## src/rtl/img_pkg.sv

```systemverilog
// Shared image-pipeline definitions: accumulator width helpers, mean-threshold FSM states, default threshold.
// Latency: n/a (compile-time constants and types only).
// Backpressure: n/a.
package img_pkg;

  // Default binarisation threshold, also used by the segmentation stage.
  localparam logic [7:0] INIT_THRESHOLD_DEF = 8'd100;

  // Width of a counter that must hold h*v pixels.
  function automatic int calc_cnt_w(input int h, input int v);
    return $clog2(h * v + 1);
  endfunction

  // Width of an accumulator that must hold h*v pixels of value 255.
  function automatic int calc_sum_w(input int h, input int v);
    return $clog2(h * v * 255 + 1);
  endfunction

  typedef enum logic [1:0] {
    IDLE   = 2'd0,
    DIV    = 2'd1,
    COMMIT = 2'd2
  } mt_state_t;

endpackage

```

## src/rtl/serial_divider.sv

```systemverilog
// Restoring divider, one quotient bit per cycle, quotient saturated to Q_W bits.
// Latency: done pulses DVD_W cycles after start is accepted; quotient holds until the next start.
// Backpressure: start is ignored while busy; the caller must wait for done.
module serial_divider #(
  parameter int DVD_W = 27,
  parameter int DVS_W = 19,
  parameter int Q_W   = 8
) (
  input  logic             clk,
  input  logic             rst_n,
  input  logic             start,
  input  logic [DVD_W-1:0] dividend,
  input  logic [DVS_W-1:0] divisor,
  output logic             busy,
  output logic             done,
  output logic [Q_W-1:0]   quotient
);

  localparam int IT_W = $clog2(DVD_W + 1);

  logic             busy_q, busy_d;
  logic [IT_W-1:0]  iter_q, iter_d;
  logic [DVD_W-1:0] dvd_q, dvd_d;   // dividend bits shift out, quotient bits shift in
  logic [DVS_W-1:0] rem_q, rem_d;
  logic [DVS_W-1:0] dvs_q, dvs_d;

  logic [DVS_W:0]   rem_sh;
  logic [DVS_W:0]   rem_sub;
  logic             fits;
  logic             last;

  // One restoring step plus start/iteration bookkeeping.
  always_comb begin
    busy_d  = busy_q;
    iter_d  = iter_q;
    dvd_d   = dvd_q;
    rem_d   = rem_q;
    dvs_d   = dvs_q;
    rem_sh  = {rem_q, dvd_q[DVD_W-1]};
    fits    = (rem_sh >= {1'b0, dvs_q});
    rem_sub = fits ? (rem_sh - {1'b0, dvs_q}) : rem_sh;
    last    = busy_q && (iter_q == IT_W'(DVD_W - 1));
    if (start && !busy_q) begin
      busy_d = 1'b1;
      iter_d = '0;
      dvd_d  = dividend;
      rem_d  = '0;
      dvs_d  = divisor;
    end else if (busy_q) begin
      // Remainder stays below the divisor, so the top bit of rem_sub is always zero here.
      dvd_d  = {dvd_q[DVD_W-2:0], fits};
      rem_d  = rem_sub[DVS_W-1:0];
      iter_d = iter_q + IT_W'(1);
      if (last) begin
        busy_d = 1'b0;
      end
    end
  end

  // Divider state registers.
  always_ff @(posedge clk or negedge rst_n) begin
    if (!rst_n) begin
      busy_q <= 1'b0;
      iter_q <= '0;
      dvd_q  <= '0;
      rem_q  <= '0;
      dvs_q  <= '0;
    end else begin
      busy_q <= busy_d;
      iter_q <= iter_d;
      dvd_q  <= dvd_d;
      rem_q  <= rem_d;
      dvs_q  <= dvs_d;
    end
  end

  // Saturate the full-width quotient into Q_W bits.
  always_comb begin
    quotient = dvd_q[Q_W-1:0];
    if (|dvd_q[DVD_W-1:Q_W]) begin
      quotient = '1;
    end
  end

  assign busy = busy_q;
  assign done = last;

endmodule

```

## src/rtl/frame_mean_threshold.sv

```systemverilog
// Per-frame mean of Y committed as the next binarisation threshold; Y stream passed through one register.
// Latency: pass-through 1 cycle; threshold commits >= SUM_W+1 cycles after the vsync rising edge, outside Y_de.
// Backpressure: none; a frame edge arriving while a division is pending is dropped. Option macro: MEAN_THRESH_CLAMP_EN.
module frame_mean_threshold
  import img_pkg::*;
#(
  parameter int         H_DISP         = 640,
  parameter int         V_DISP         = 480,
  parameter logic [7:0] INIT_THRESHOLD = INIT_THRESHOLD_DEF,
  parameter logic [7:0] TH_MIN         = 8'd16,
  parameter logic [7:0] TH_MAX         = 8'd240
) (
  input  logic       clk,
  input  logic       rst_n,
  input  logic       Y_hsync,
  input  logic       Y_vsync,
  input  logic [7:0] Y_data,
  input  logic       Y_de,
  output logic       out_hsync,
  output logic       out_vsync,
  output logic [7:0] out_data,
  output logic       out_de,
  output logic [7:0] threshold,
  output logic       th_valid,
  output logic       th_update
);

  localparam int SUM_W = calc_sum_w(H_DISP, V_DISP);
  localparam int CNT_W = calc_cnt_w(H_DISP, V_DISP);

  logic             vsync_q;
  logic [SUM_W-1:0] sum_q, sum_d;
  logic [CNT_W-1:0] cnt_q, cnt_d;
  mt_state_t        state_q, state_d;
  logic [7:0]       threshold_q, threshold_d;
  logic             th_valid_q, th_valid_d;
  logic             hsync_q, vsync_o_q, de_q;
  logic [7:0]       data_q;

  logic             frame_edge;
  logic             div_start;
  logic             div_busy;
  logic             div_done;
  logic [7:0]       div_q;
  logic [7:0]       commit_val;
  logic             commit;

  assign frame_edge = Y_vsync && !vsync_q;
  assign div_start  = frame_edge && (cnt_q != '0) && (state_q == IDLE) && !div_busy;

  // Pixel accumulation; the edge cycle restarts the sums, keeping its own pixel for the new frame.
  always_comb begin
    sum_d = sum_q;
    cnt_d = cnt_q;
    if (frame_edge) begin
      sum_d = Y_de ? SUM_W'(Y_data) : '0;
      cnt_d = Y_de ? CNT_W'(1) : '0;
    end else if (Y_de) begin
      sum_d = sum_q + SUM_W'(Y_data);
      cnt_d = cnt_q + CNT_W'(1);
    end
  end

  serial_divider #(
    .DVD_W (SUM_W),
    .DVS_W (CNT_W),
    .Q_W   (8)
  ) u_div (
    .clk      (clk),
    .rst_n    (rst_n),
    .start    (div_start),
    .dividend (sum_q),
    .divisor  (cnt_q),
    .busy     (div_busy),
    .done     (div_done),
    .quotient (div_q)
  );

`ifdef MEAN_THRESH_CLAMP_EN
  // Keep the committed threshold inside the configured window.
  always_comb begin
    commit_val = div_q;
    if (div_q < TH_MIN) begin
      commit_val = TH_MIN;
    end else if (div_q > TH_MAX) begin
      commit_val = TH_MAX;
    end
  end
`else
  // Clamp bounds only matter in the clamped build.
  logic unused_clamp_bounds;
  assign unused_clamp_bounds = ^{TH_MIN, TH_MAX};
  assign commit_val = div_q;
`endif

  // Division sequencing; the commit waits for blanking so a frame never sees two thresholds.
  always_comb begin
    state_d     = state_q;
    commit      = 1'b0;
    threshold_d = threshold_q;
    th_valid_d  = th_valid_q;
    unique case (state_q)
      IDLE: begin
        if (div_start) begin
          state_d = DIV;
        end
      end
      DIV: begin
        if (div_done) begin
          state_d = COMMIT;
        end
      end
      COMMIT: begin
        if (!Y_de) begin
          commit      = 1'b1;
          threshold_d = commit_val;
          th_valid_d  = 1'b1;
          state_d     = IDLE;
        end
      end
      default: begin
        state_d = IDLE;
      end
    endcase
  end

  // Control, accumulator and pass-through registers.
  always_ff @(posedge clk or negedge rst_n) begin
    if (!rst_n) begin
      vsync_q     <= 1'b0;
      sum_q       <= '0;
      cnt_q       <= '0;
      state_q     <= IDLE;
      threshold_q <= INIT_THRESHOLD;
      th_valid_q  <= 1'b0;
      hsync_q     <= 1'b0;
      vsync_o_q   <= 1'b0;
      data_q      <= '0;
      de_q        <= 1'b0;
    end else begin
      vsync_q     <= Y_vsync;
      sum_q       <= sum_d;
      cnt_q       <= cnt_d;
      state_q     <= state_d;
      threshold_q <= threshold_d;
      th_valid_q  <= th_valid_d;
      hsync_q     <= Y_hsync;
      vsync_o_q   <= Y_vsync;
      data_q      <= Y_data;
      de_q        <= Y_de;
    end
  end

  assign out_hsync = hsync_q;
  assign out_vsync = vsync_o_q;
  assign out_data  = data_q;
  assign out_de    = de_q;
  assign threshold = threshold_q;
  assign th_valid  = th_valid_q;
  assign th_update = commit;

endmodule

```

## config.mk

```make
export PLATFORM = asap7
export DESIGN_NAME = frame_mean_threshold
export DESIGN_NICKNAME = d
export VERILOG_FILES = /design/src/rtl/img_pkg.sv /design/src/rtl/serial_divider.sv /design/src/rtl/frame_mean_threshold.sv
export SDC_FILE = /design/constraint.sdc
export NUM_CORES = 1
export LEC_CHECK = 0
export BUFFER_PORTS_ARGS = -buffer_cell BUFx4_ASAP7_75t_R
export CAP_MARGIN = 10
export CORE_ASPECT_RATIO = 1.2
export CORE_MARGIN = 3
export CORE_UTILIZATION = 44
export CORNER = WC
export DETAILED_ROUTE_END_ITERATION = 7
export PLACE_DENSITY_LB_ADDON = 0.25
export SLEW_MARGIN = 5
export SYNTH_ARGS = -nofsm -noshare
export SYNTH_HDL_FRONTEND = slang
export SYNTH_SLANG_ARGS = --single-unit
```

## constraint.sdc

```tcl
# times in ps, capacitances in fF
create_clock -name clk -period 910 [get_ports clk]
set_input_delay 45.5 -clock clk [delete_from_list [all_inputs] [get_ports clk]]
set_output_delay 45.5 -clock clk [all_outputs]
set_load 5 [all_outputs]
```

Word level (Yosys, flattened, before mapping)
Index checks and enable logic that the tools add are counted.

word-level totals
  output and inout bits = 21
  flip-flop bits (word level) = 139
  input port bits = 13

operators by class
  order comparisons = 1
  mux-type cells = 23
  bitwise operators = 1
  equality and inequality tests = 6
  add/sub/neg operators = 4
  reduce and logical (&&, ||, !) cells = 15

operators by type and width
  operator                 number
  $mux W27                 4
  $mux W19                 5
  $add A27 B8 Y27          1
  $ge A20 B19 Y1           1
  $add A19 B1 Y19 const B  1
  $reduce_bool A19 Y1      1
  $reduce_or A19 Y1        1
  $sub A19 B19 Y19         1
  $mux W8                  2
  $mux W5                  2
  $logic_and A1 B1 Y1      6
  $mux W1                  6
  $mux W2                  3
  $pmux W2 S3              1
  $add A5 B1 Y5 const B    1
  $eq A5 B5 Y1 const B     1
  $ne A2 B2 Y1 const B     2
  $reduce_bool A2 Y1       2
  $reduce_and A3 Y1        1
  $eq A2 B1 Y1 const B     1
  $eq A2 B2 Y1 const B     1
  $logic_not A1 Y1         2
  $logic_not A2 Y1         1
  $ne A2 B1 Y1 const B     1
  other kinds (2)          2

Longest topological paths before layout
Gate-level depths: netlist (run 1).

  depth after elaboration = 7
  mapped depth = 14
  depth with buffers taken out = 12

By module
From an unflattened synthesis (run 1), not the netlist that was laid out.

unflattened totals
  cells, all modules = 913
  area, all modules = 126.642 um^2

modules (own cells, without submodules)
  module                sequential area each (um^2)  area each (um^2)  times used  cells each
  serial_divider        26.915                       70.217            1           493
  frame_mean_threshold  25.777                       56.425            1           420

Worst setup path after synthesis (run 1)
OpenSTA, ideal clock, no wires.

  kind = register -> register
  start point = register sum_q[0]
  end point = register sum_q[26]
  setup time = 34.0 ps
  period minus slack after synthesis = 676.8 ps
  data arrival time = 642.8 ps
  slack = 233.2 ps
  cell stages (with the launch flop) = 13
  cells stage by stage = DFFASRHQNx1 -> INVx1 -> AND2x2 -> FAx1 -> MAJx2 -> MAJx2 -> OA211x2 -> OR3x1 -> BUFx2 -> OR4x1 -> OR4x1 -> XNOR2x2 -> AND2x2

between the ends
  cells in the longest elaborated chain, start to end = 3

RTL lines
  item                    line                         RTL
  start, declared         frame_mean_threshold.sv:32   logic [SUM_W-1:0] sum_q, sum_d;
  start signal, assigned  frame_mean_threshold.sv:142  sum_q <= sum_d;
  $add A27 B8 Y27         frame_mean_threshold.sv:59   sum_d = sum_q + SUM_W'(Y_data);
  $mux W27                frame_mean_threshold.sv:58   end else if (Y_de) begin
  $mux W27                frame_mean_threshold.sv:55   if (frame_edge) begin

Every way passes these cells. The select of a mux whose other input is x is not followed.
A chain may end at the register's enable or synchronous reset.

Worst setup path after layout (run 1)
Ends and elaborated chain as after synthesis.

==> results.tsv, run 1 <==
metric	value	unit
IO Pins	34	
root buf cell	BUFx4	
Worst-Skew Late Latency	127	ps
Crit Path Category	reg -> reg	
hold endpoint	out_hsync	
CTS HTree Levels	4	
peak supply drop	2.45	mV
DRT Wirelength	2.51	mm
CP cell instances	INVx1 > AND2x2 > FAx1 > MAJx2 > MAJx2 > OA211x2 > OR3x1 > OR4x1 > OR4x1 > XNOR2x2 > AND2x2	
ys async rst share	1.00	
FF-to-FF End	sum_q[26]	
Pleak	1370	nW
Worst Setup SP	sum_q[0]	
Synth Instances	886	
pre-CTS setup slack	195	ps
gr usage total	0.0587	
total clock sinks	139	
Flop pwr share	0.301	
max_slew headroom	0.233	
grt ovf	0	
Reg clk slew, reported paths	24	ps
Pwr Density	5710	nW/um^2
RSZ-0062 raised after global routing	no	
crit share post-route	0.797	
min cycle time layout	725	ps
global-route wire length before repair	4.01	mm
CP max stage delay	94	ps
Pint	0.495	mW
vias in the first global route	7972	
Distinct cells, synth	37	
# rows	67	
Hold Crit Depth	4	
most frequent cells in the layout	139 x DFFASRHQNx1, 139 x TIEHIx1, 116 x INVx1	
Yosys reg bits	139	
clock tree buffer depth	2	
status	finished, final reports clean	
largest area contributor in the netlist	DFFASRHQNx1	
DRC	0	
share of Yosys cell area claimed by the top area cell type	0.422	
DIE AREA	523	um^2
hpwl dp	1.71	mm
FMAX	1.38	GHz
MaxCap Viol Count	0	
antenna-violating nets left	0	
core area	277	um^2
n_diodes	0	
Max Transition Viols Final	0	
Initial Util	0.450	
sequential cell area fraction in the yosys report	0.422	
synth warn	1	
Fin Clk Skew	8.82	ps
Chip Width	21.4	um
CTS tree	built	
PortBufs	33	
DR WL M3	1.38	mm
total iterations of the first detailed-routing run	4	
RR Startpoint	sum_q[0]	
M2 wire length	904	um
setup ws final	185	ps
syn avg cell area	0.141	um^2
vias post-DR	8588	
GPL Wtd Cong	0.538	
vias per cell	7.09	
WL/cell	2.07	um
Hold Path Class	in -> reg	
M4 WL	196	um
Worst Path Required	1004	ps
Syn-to-layout area delta	14.4	%
CTS Buf Count	17	
reg2reg path depth	11	
switching power	0.319	mW
Main synth FF type	DFFASRHQNx1	
die height	24.4	um
CP Max Fanout	10	
fin util	0.515	
Final #Nets	1079	
share of cells above drive strength 1	0.294	
R2R setup slack	185	ps
Worst setup SP type	register	
slowest CP cell	DFFASRHQNx1	
Crit. End Element	register	
Clk pwr share	0.163	
measured slew at the worst slew-check pin	245	ps
largest net degree at the start of global routing	80	
initial drt markers	260	
Sw Share	0.391	
Hold Crit Start	Y_hsync	
Gate power share	0.537	
Post-Route Setup TNS	0	ps
crit path DAT	819	ps
ranking of synthesized cells by area	DFFASRHQNx1 42%, XNOR2x2 6.7%, NAND2x1 4.3%	
Final Hold Viols	0	
final count of negative-setup-slack endpoints	0	
Synth Cell Area	125	um^2
-- sequential cells by signal, summed over array words and instances (netlist names) --
register,flops
u_div.busy,1
out_hsync,1
out_vsync,1
state_q,2
sum_q,27
u_div.dvd_q,27
th_valid,1
threshold,8
u_div.rem_q,19
out_data,8
out_de,1
cnt_q,19
u_div.iter_q,5
u_div.dvs_q,19
-- worst max-delay path, delay by kind of cell, from the launching register on --
kind                       cells  cell delay (ps)
DFF                            1               94
adders and majority gates      3              154
xor gates and xnor gates       1               48
and+or+nand+nor                5              308
buffers and inverters          1               29
AOI/OAI and AO/OA              1               57
-- logic make-up (layout without fill, tap and decap cells) --
group                      after synthesis  after routing  share of synthesized area
other                                    1            139                   0.000350
AOI/OAI and AO/OA                      212            212                      0.194
DFF                                    139            139                      0.422
adders and majority gates               16             16                     0.0180
and+or+nand+nor                        278            278                      0.205
buffers and inverters                  173            226                     0.0742
xor gates and xnor gates                67             67                     0.0861
-- power groups by stage --
stage / clock, mW / combinational [mW] / sequential (mW)
2_1_floorplan: 0 / 0.413 / 0.232
3_3_place_gp: 0 / 0.431 / 0.247
3_5_place_dp: 0 / 0.434 / 0.247
4_1_cts: 0.135 / 0.437 / 0.245
5_1_grt: 0.140 / 0.459 / 0.249
6_report: 0.133 / 0.437 / 0.245
-- layer usage --
metal  up-vias  global-route usage  share of wire
M7           -                   0              0
M5           0              0.0103          0.012
M3         307               0.132           0.55
M1        3242                   -              -
M4          39              0.0210          0.078
M6           0                   0              0
M2        5000               0.118           0.36
-- metrics by stage --
| stage | total power [mW] | hold WS, ps | instance area (um^2) | cells |
|---|---|---|---|---|
| 4_1_cts | 0.817 | 4.79 | 143 | 1211 |
| 3_5_place_dp | 0.681 | 64.3 | 135 | 1142 |
| 5_1_grt | 0.848 | 3.19 | 143 | 1211 |
| 6_report | 0.815 | 10.4 | 143 | 1211 |
| 3_3_place_gp | 0.678 | 64.2 | 135 | 1142 |
| 2_1_floorplan | 0.645 | 2.66 | 131 | 1024 |
-- final cells by class --
class,instances,area [um^2]
Tie cell,139,6.08
Tap cell,134,3.91
Fill cell,1478,135
Timing Repair Buffer,77,6.87
Clock inverter,14,1.81
Multi-Input combinational cell,573,62.8
Inverter,117,5.13
Sequential cell,139,52.7
Clock buffer,18,3.44
-- how the worst max path moves through the flow --
stage / end / slack (ps) / cells after the start
finish: sum_q[26] / 185 / 11
global route: sum_q[26] / 169 / 11
CTS: sum_q[26] / 188 / 11
detailed placement: sum_q[26] / 195 / 11
global placement: sum_q[26] / 204 / 11
floorplan: sum_q[26] / 233 / 12
-- cells in the mapped netlist, types with 5 or more instances --
cell and count:
BUFx2 52, AND4x1 12, XOR2x2 15, AO32x1 16
AOI21x1 23, OR4x1 20, OAI21x1 21, OA211x2 42
AOI22x1 9, AND2x2 48, MAJx2 14, AO22x1 16
DFFASRHQNx1 139, AND5x1 5, AND3x1 47, NAND2x1 62
OR3x1 44, INVx1 117, OAI22x1 6, OA21x2 12
NOR2x1 10, OR2x2 18, AO21x1 57, XNOR2x2 52
-- timing repair --
item | CTS | global route
setup buffers | 0 | 0
hold buffers | 37 | 0
endpoints found under the setup margin | 0 | 0
hold endpoints to repair | 101 | 0
No activity file was read; power rests on OpenSTA's default activity.
==> run 2, diff against run 1 <==
==> constraint.sdc (replaced) <==
# times in ps, capacitances in fF
create_clock -name clk -period 640 [get_ports clk]
set_input_delay 32 -clock clk [delete_from_list [all_inputs] [get_ports clk]]
set_output_delay 32 -clock clk [all_outputs]
set_load 5 [all_outputs]
==> run 2 against run 1 <==
Net effect:
- combinational power up 52%
- largest cell class unchanged
- die area unchanged
- wire length up 1.1%
- final cell count up 4.4%
==> results.tsv, run 2 (synthesis results as in run 1) <==
metric	value	unit
status	finished, final reports clean	
Fillers	1428	
global-route wire length before repair	4.09	mm
max_slew headroom	0.371	
Pleak	1440	nW
total iterations of the first detailed-routing run	4	
vias post-DR	8784	
pre-CTS setup slack	-0.106	ps
GPL Wtd Cong	0.541	
switching power	0.450	mW
Sw Share	0.374	
RSZ-0062 raised after global routing	yes	
CTS Buf Count	17	
# rows	67	
setup ws final	0.601	ps
Reg clk slew, reported paths	22	ps
crit path DAT	733	ps
Crit. End Element	register	
PortBufs	33	
final count of negative-setup-slack endpoints	0	
M4 WL	207	um
MaxCap Viol Count	0	
Pint	0.752	mW
Clk pwr share	0.170	
top routing layer used	M5	
Pwr Density	8200	nW/um^2
n_diodes	0	
largest net degree at the start of global routing	71	
CTS HTree Levels	4	
DRC	0	
Worst-Skew Late Latency	126	ps
most frequent cells in the layout	139 x DFFASRHQNx1, 139 x TIEHIx1, 116 x INVx1	
final hold slack	9.38	ps
share of cells above drive strength 1	0.327	
vias per cell	6.95	
min cycle time layout	639	ps
CTS tree	built	
WL/cell	2.01	um
Final Hold Viols	0	
clock tree buffer depth	2	
Worst setup SP type	register	
Fin Clk Skew	8.67	ps
die height	24.4	um
Gate power share	0.553	
Pwr Total	1.20	mW
DIE AREA	523	um^2
Initial Util	0.450	
crit share post-route	0.999	
vias in the first global route	8094	
antenna-violating nets left	0	
peak supply drop	3.76	mV
Max Transition Viols Final	0	
Crit Path Category	reg -> reg	
Hold Path Class	in -> reg	
hpwl dp	1.79	mm
CP Max Fanout	3	
biggest regs	sum_q: 27 flops, u_div.dvd_q: 27 flops	
grt ovf	0	
DRT Wirelength	2.54	mm
gr usage total	0.0597	
initial drt markers	258	
Chip Width	21.4	um
M2 wire length	916	um
root buf cell	BUFx4	
total clock sinks	139	
FMAX	1.56	GHz
core area	277	um^2
Syn-to-layout area delta	17.7	%
Worst Path Required	733	ps
Final #Nets	1133	
measured slew at the worst slew-check pin	201	ps
Flop pwr share	0.276	
IO Pins	34	
DR WL M3	1.38	mm
run 2: cell count changes in the layout (fill, tap and decap cells not counted), sizes merged:
cell,change
BUF,+60
CKINVDC,-2
INV,-5
run 2: worst paths after layout:
kind                                  end       from  cells past startpoint  slack (ps)
max                             sum_q[26]   sum_q[0]                     11         0.6
min                           out_data[2]  Y_data[2]                      4           9
max reg2reg                     sum_q[26]   sum_q[0]                     11         0.6
min reg2reg                      th_valid   th_valid                      1          84
max in group asynchronous    threshold[2]      rst_n                      5         506
min in group asynchronous  u_div.rem_q[8]      rst_n                      5          21
run 2: layout make-up:
| type | instances | area, um^2 | area share |
|---|---|---|---|
| Clock inverter | 7 | 0.598 | 0.00407 |
| Sequential cell | 139 | 52.7 | 0.359 |
| Tap cell | 134 | 3.91 | 0.0266 |
| Inverter | 117 | 5.13 | 0.0349 |
| Tie cell | 139 | 6.08 | 0.0414 |
| Multi-Input combinational cell | 573 | 62.8 | 0.428 |
| Clock buffer | 24 | 4.74 | 0.0323 |
| Timing Repair Buffer | 131 | 10.9 | 0.0742 |
run 2: critical path: stages, from the launching register on:
cell	delay [ps]
DFFASRHQNx1	94
INVx1	23
AND2x2	35
FAx1	34
MAJx2	52
MAJx2	44
OA211x2	53
OR3x1	57
OR4x1	69
OR4x1	69
XNOR2x2	46
AND2x2	27
run 2: metrics by stage:
step	cell area [um^2]	util	setup TNS, ps	std cells
floorplan	131	-	-20.1	1024
global placement	138	0.497	0	1185
detailed placement	138	0.497	-0.106	1185
CTS	146	0.528	-0.824	1259
global route	147	0.529	-30.2	1264
finish	147	0.529	0	1264
run 2: repair_timing:
action / 4_1_cts / 5_1_grt
endpoints found under the hold margin: 89 / 12
hold buffers: 43 / 3
cloned: 0 / 0
setup buffers: 0 / 2
setup endpoints to repair: 2 / 2
run 2: power by group through the flow:
stage | clock (mW) | sequential (mW) | combinational, mW
finish | 0.205 | 0.332 | 0.666
global route | 0.215 | 0.338 | 0.698
CTS | 0.208 | 0.333 | 0.664
detailed placement | 0 | 0.336 | 0.659
global placement | 0 | 0.336 | 0.655
floorplan | 0 | 0.329 | 0.588
run 2: layer usage:
metal | track usage | up-vias
M6 | 0 | 0
M4 | 0.0212 | 36
M3 | 0.131 | 380
M5 | 0.0110 | 0
M7 | 0 | -
M2 | 0.124 | 5019
M1 | - | 3349
==> run 3, diff against run 2 <==
--- a/config.mk
+++ b/config.mk
@@ -13,6 +13,7 @@
 export CORNER = WC
 export DETAILED_ROUTE_END_ITERATION = 7
 export PLACE_DENSITY_LB_ADDON = 0.25
+export SETUP_SLACK_MARGIN = 40.0
 export SLEW_MARGIN = 5
 export SYNTH_ARGS = -nofsm -noshare
 export SYNTH_HDL_FRONTEND = slang
==> constraint.sdc (replaced) <==
# times in ps, capacitances in fF
create_clock -name clk -period 760 [get_ports clk]
set_input_delay 38 -clock clk [delete_from_list [all_inputs] [get_ports clk]]
set_output_delay 38 -clock clk [all_outputs]
set_load 5 [all_outputs]
==> run 3 against run 2 <==
Net effect:
- clock skew grew 0.47 ps
- wire length shrank 1.2%
- largest cell class unchanged
- final cell count shrank 3.4%
- critical endpoint is now sum_q[15]
- non-clock buffer count shrank 43
- global-route usage shrank 0.11 points
- die area is the same
- first-iteration DRC count shrank 24%
- highest routed layer unchanged
==> results.tsv, run 3 (synthesis results as in run 1) <==
metric	value	unit
status	finished, final reports clean	
setup ws final	71.9	ps
Flop pwr share	0.294	
Pwr Total	0.985	mW
WL/cell	2.05	um
gr usage total	0.0586	
max_slew headroom	0.369	
antenna-violating nets left	0	
Syn-to-layout area delta	14.8	%
peak supply drop	3.24	mV
setup bufs post-CTS	0	
root buf cell	BUFx4	
Final Hold Viols	0	
RSZ-0062 raised after global routing	no	
Sw Share	0.379	
M2 wire length	931	um
GPL Wtd Cong	0.543	
Post-Route Setup TNS	0	ps
FMAX	1.45	GHz
total clock sinks	139	
clock tree buffer depth	2	
Final #Nets	1090	
most frequent cells in the layout	139 x DFFASRHQNx1, 139 x TIEHIx1, 116 x INVx1	
Worst Path Required	852	ps
Fin Clk Skew	9.15	ps
total iterations of the first detailed-routing run	4	
measured slew at the worst slew-check pin	202	ps
Pint	0.610	mW
IO Pins	34	
hpwl dp	1.73	mm
crit share post-route	0.905	
Pleak	1380	nW
largest net degree at the start of global routing	72	
Gate power share	0.540	
crit path DAT	780	ps
n_diodes	0	
DRC	0	
Pwr Density	6880	nW/um^2
Hold Path Class	in -> reg	
Non-Filler Instances	1221	
RR Startpoint	sum_q[0]	
final hold slack	8.22	ps
Max Transition Viols Final	0	
# rows	67	
MaxCap Viol Count	0	
DRT Wirelength	2.51	mm
Inst Count DP	1151	
vias per cell	7.06	
Worst Setup SP	sum_q[0]	
vias in the first global route	7999	
DIE AREA	523	um^2
biggest regs	sum_q: 27 flops, u_div.dvd_q: 27 flops	
grt ovf	0	
share of cells above drive strength 1	0.301	
die height	24.4	um
CTS HTree Levels	4	
Hold Crit Start	Y_data[6]	
CTS Buf Count	17	
vias post-DR	8615	
PortBufs	33	
DR WL M3	1.34	mm
Crit. End Element	register	
Crit Path Category	reg -> reg	
min cycle time layout	688	ps
final count of negative-setup-slack endpoints	0	
CTS tree	built	
Worst-Skew Late Latency	126	ps
CP Max Fanout	8	
initial drt markers	195	
Initial Util	0.450	
Fillers	1431	
M4 WL	194	um
Clk pwr share	0.167	
global-route wire length before repair	4.02	mm
pre-CTS setup slack	77.2	ps
Chip Width	21.4	um
Reg clk slew, reported paths	23	ps
core area	277	um^2
CTS Hold Bufs	38	
switching power	0.374	mW
Worst setup SP type	register	
==> run 3: cell count changes in the layout (fill, tap and decap cells not counted) <==
cell,change
BUFx3,-1
BUFx2,-39
BUFx10,-1
BUFx8,-2
BUFx5,+1
INVx5,+2
BUFx6f,-2
INVx6,-1
==> run 3: path summary, 6_finish.rpt <==
check,cells after the start,end,slack (ps)
worst min-delay path,4,out_data[6],8
worst max register to register,12,sum_q[15],72
worst min register to register,1,th_valid,83
min in group asynchronous,6,threshold[5],25
max in group asynchronous,6,threshold[2],603
worst max-delay path,12,sum_q[15],72
==> run 3: layout make-up <==
class	instances	area (um^2)	share of cell area
Sequential cell	139	52.7	0.368
Inverter	117	5.13	0.0358
Clock inverter	8	0.685	0.00478
Timing Repair Buffer	88	7.64	0.0533
Clock buffer	23	4.33	0.0302
Tap cell	134	3.91	0.0273
Tie cell	139	6.08	0.0424
Multi-Input combinational cell	573	62.8	0.438
==> run 3: routing by layer <==
metal  GRT usage  vias to the layer above  part of all wire
M6             0                        0                 0
M4        0.0190                       36             0.077
M2         0.122                     4972              0.37
M3         0.128                      344              0.53
M5        0.0123                        0             0.017
M1             -                     3263                 -
M7             0                        -                 0
==> run 3: worst max-delay path, stage by stage (launching register included) <==
cell and delay (ps):
DFFASRHQNx1 95, INVx1 29, AND2x2 36, FAx1 44, MAJx2 62, MAJx2 47, OA211x2 58, OR3x1 57
BUFx2 52, OR3x1 59, OR2x2 43, XNOR2x2 43, AND2x2 28
==> run 3: per-stage QoR <==
step	utilization	area [um^2]
finish	0.516	143
detailed placement	0.488	135
CTS	0.516	143
global placement	0.488	135
global route	0.516	143
floorplan	-	131
==> run 3: power groups by stage <==
stage | clock (mW) | combinational (mW) | sequential [mW]
floorplan | 0 | 0.495 | 0.277
global placement | 0 | 0.525 | 0.292
detailed placement | 0 | 0.529 | 0.292
CTS | 0.166 | 0.533 | 0.290
global route | 0.172 | 0.559 | 0.295
finish | 0.165 | 0.532 | 0.289
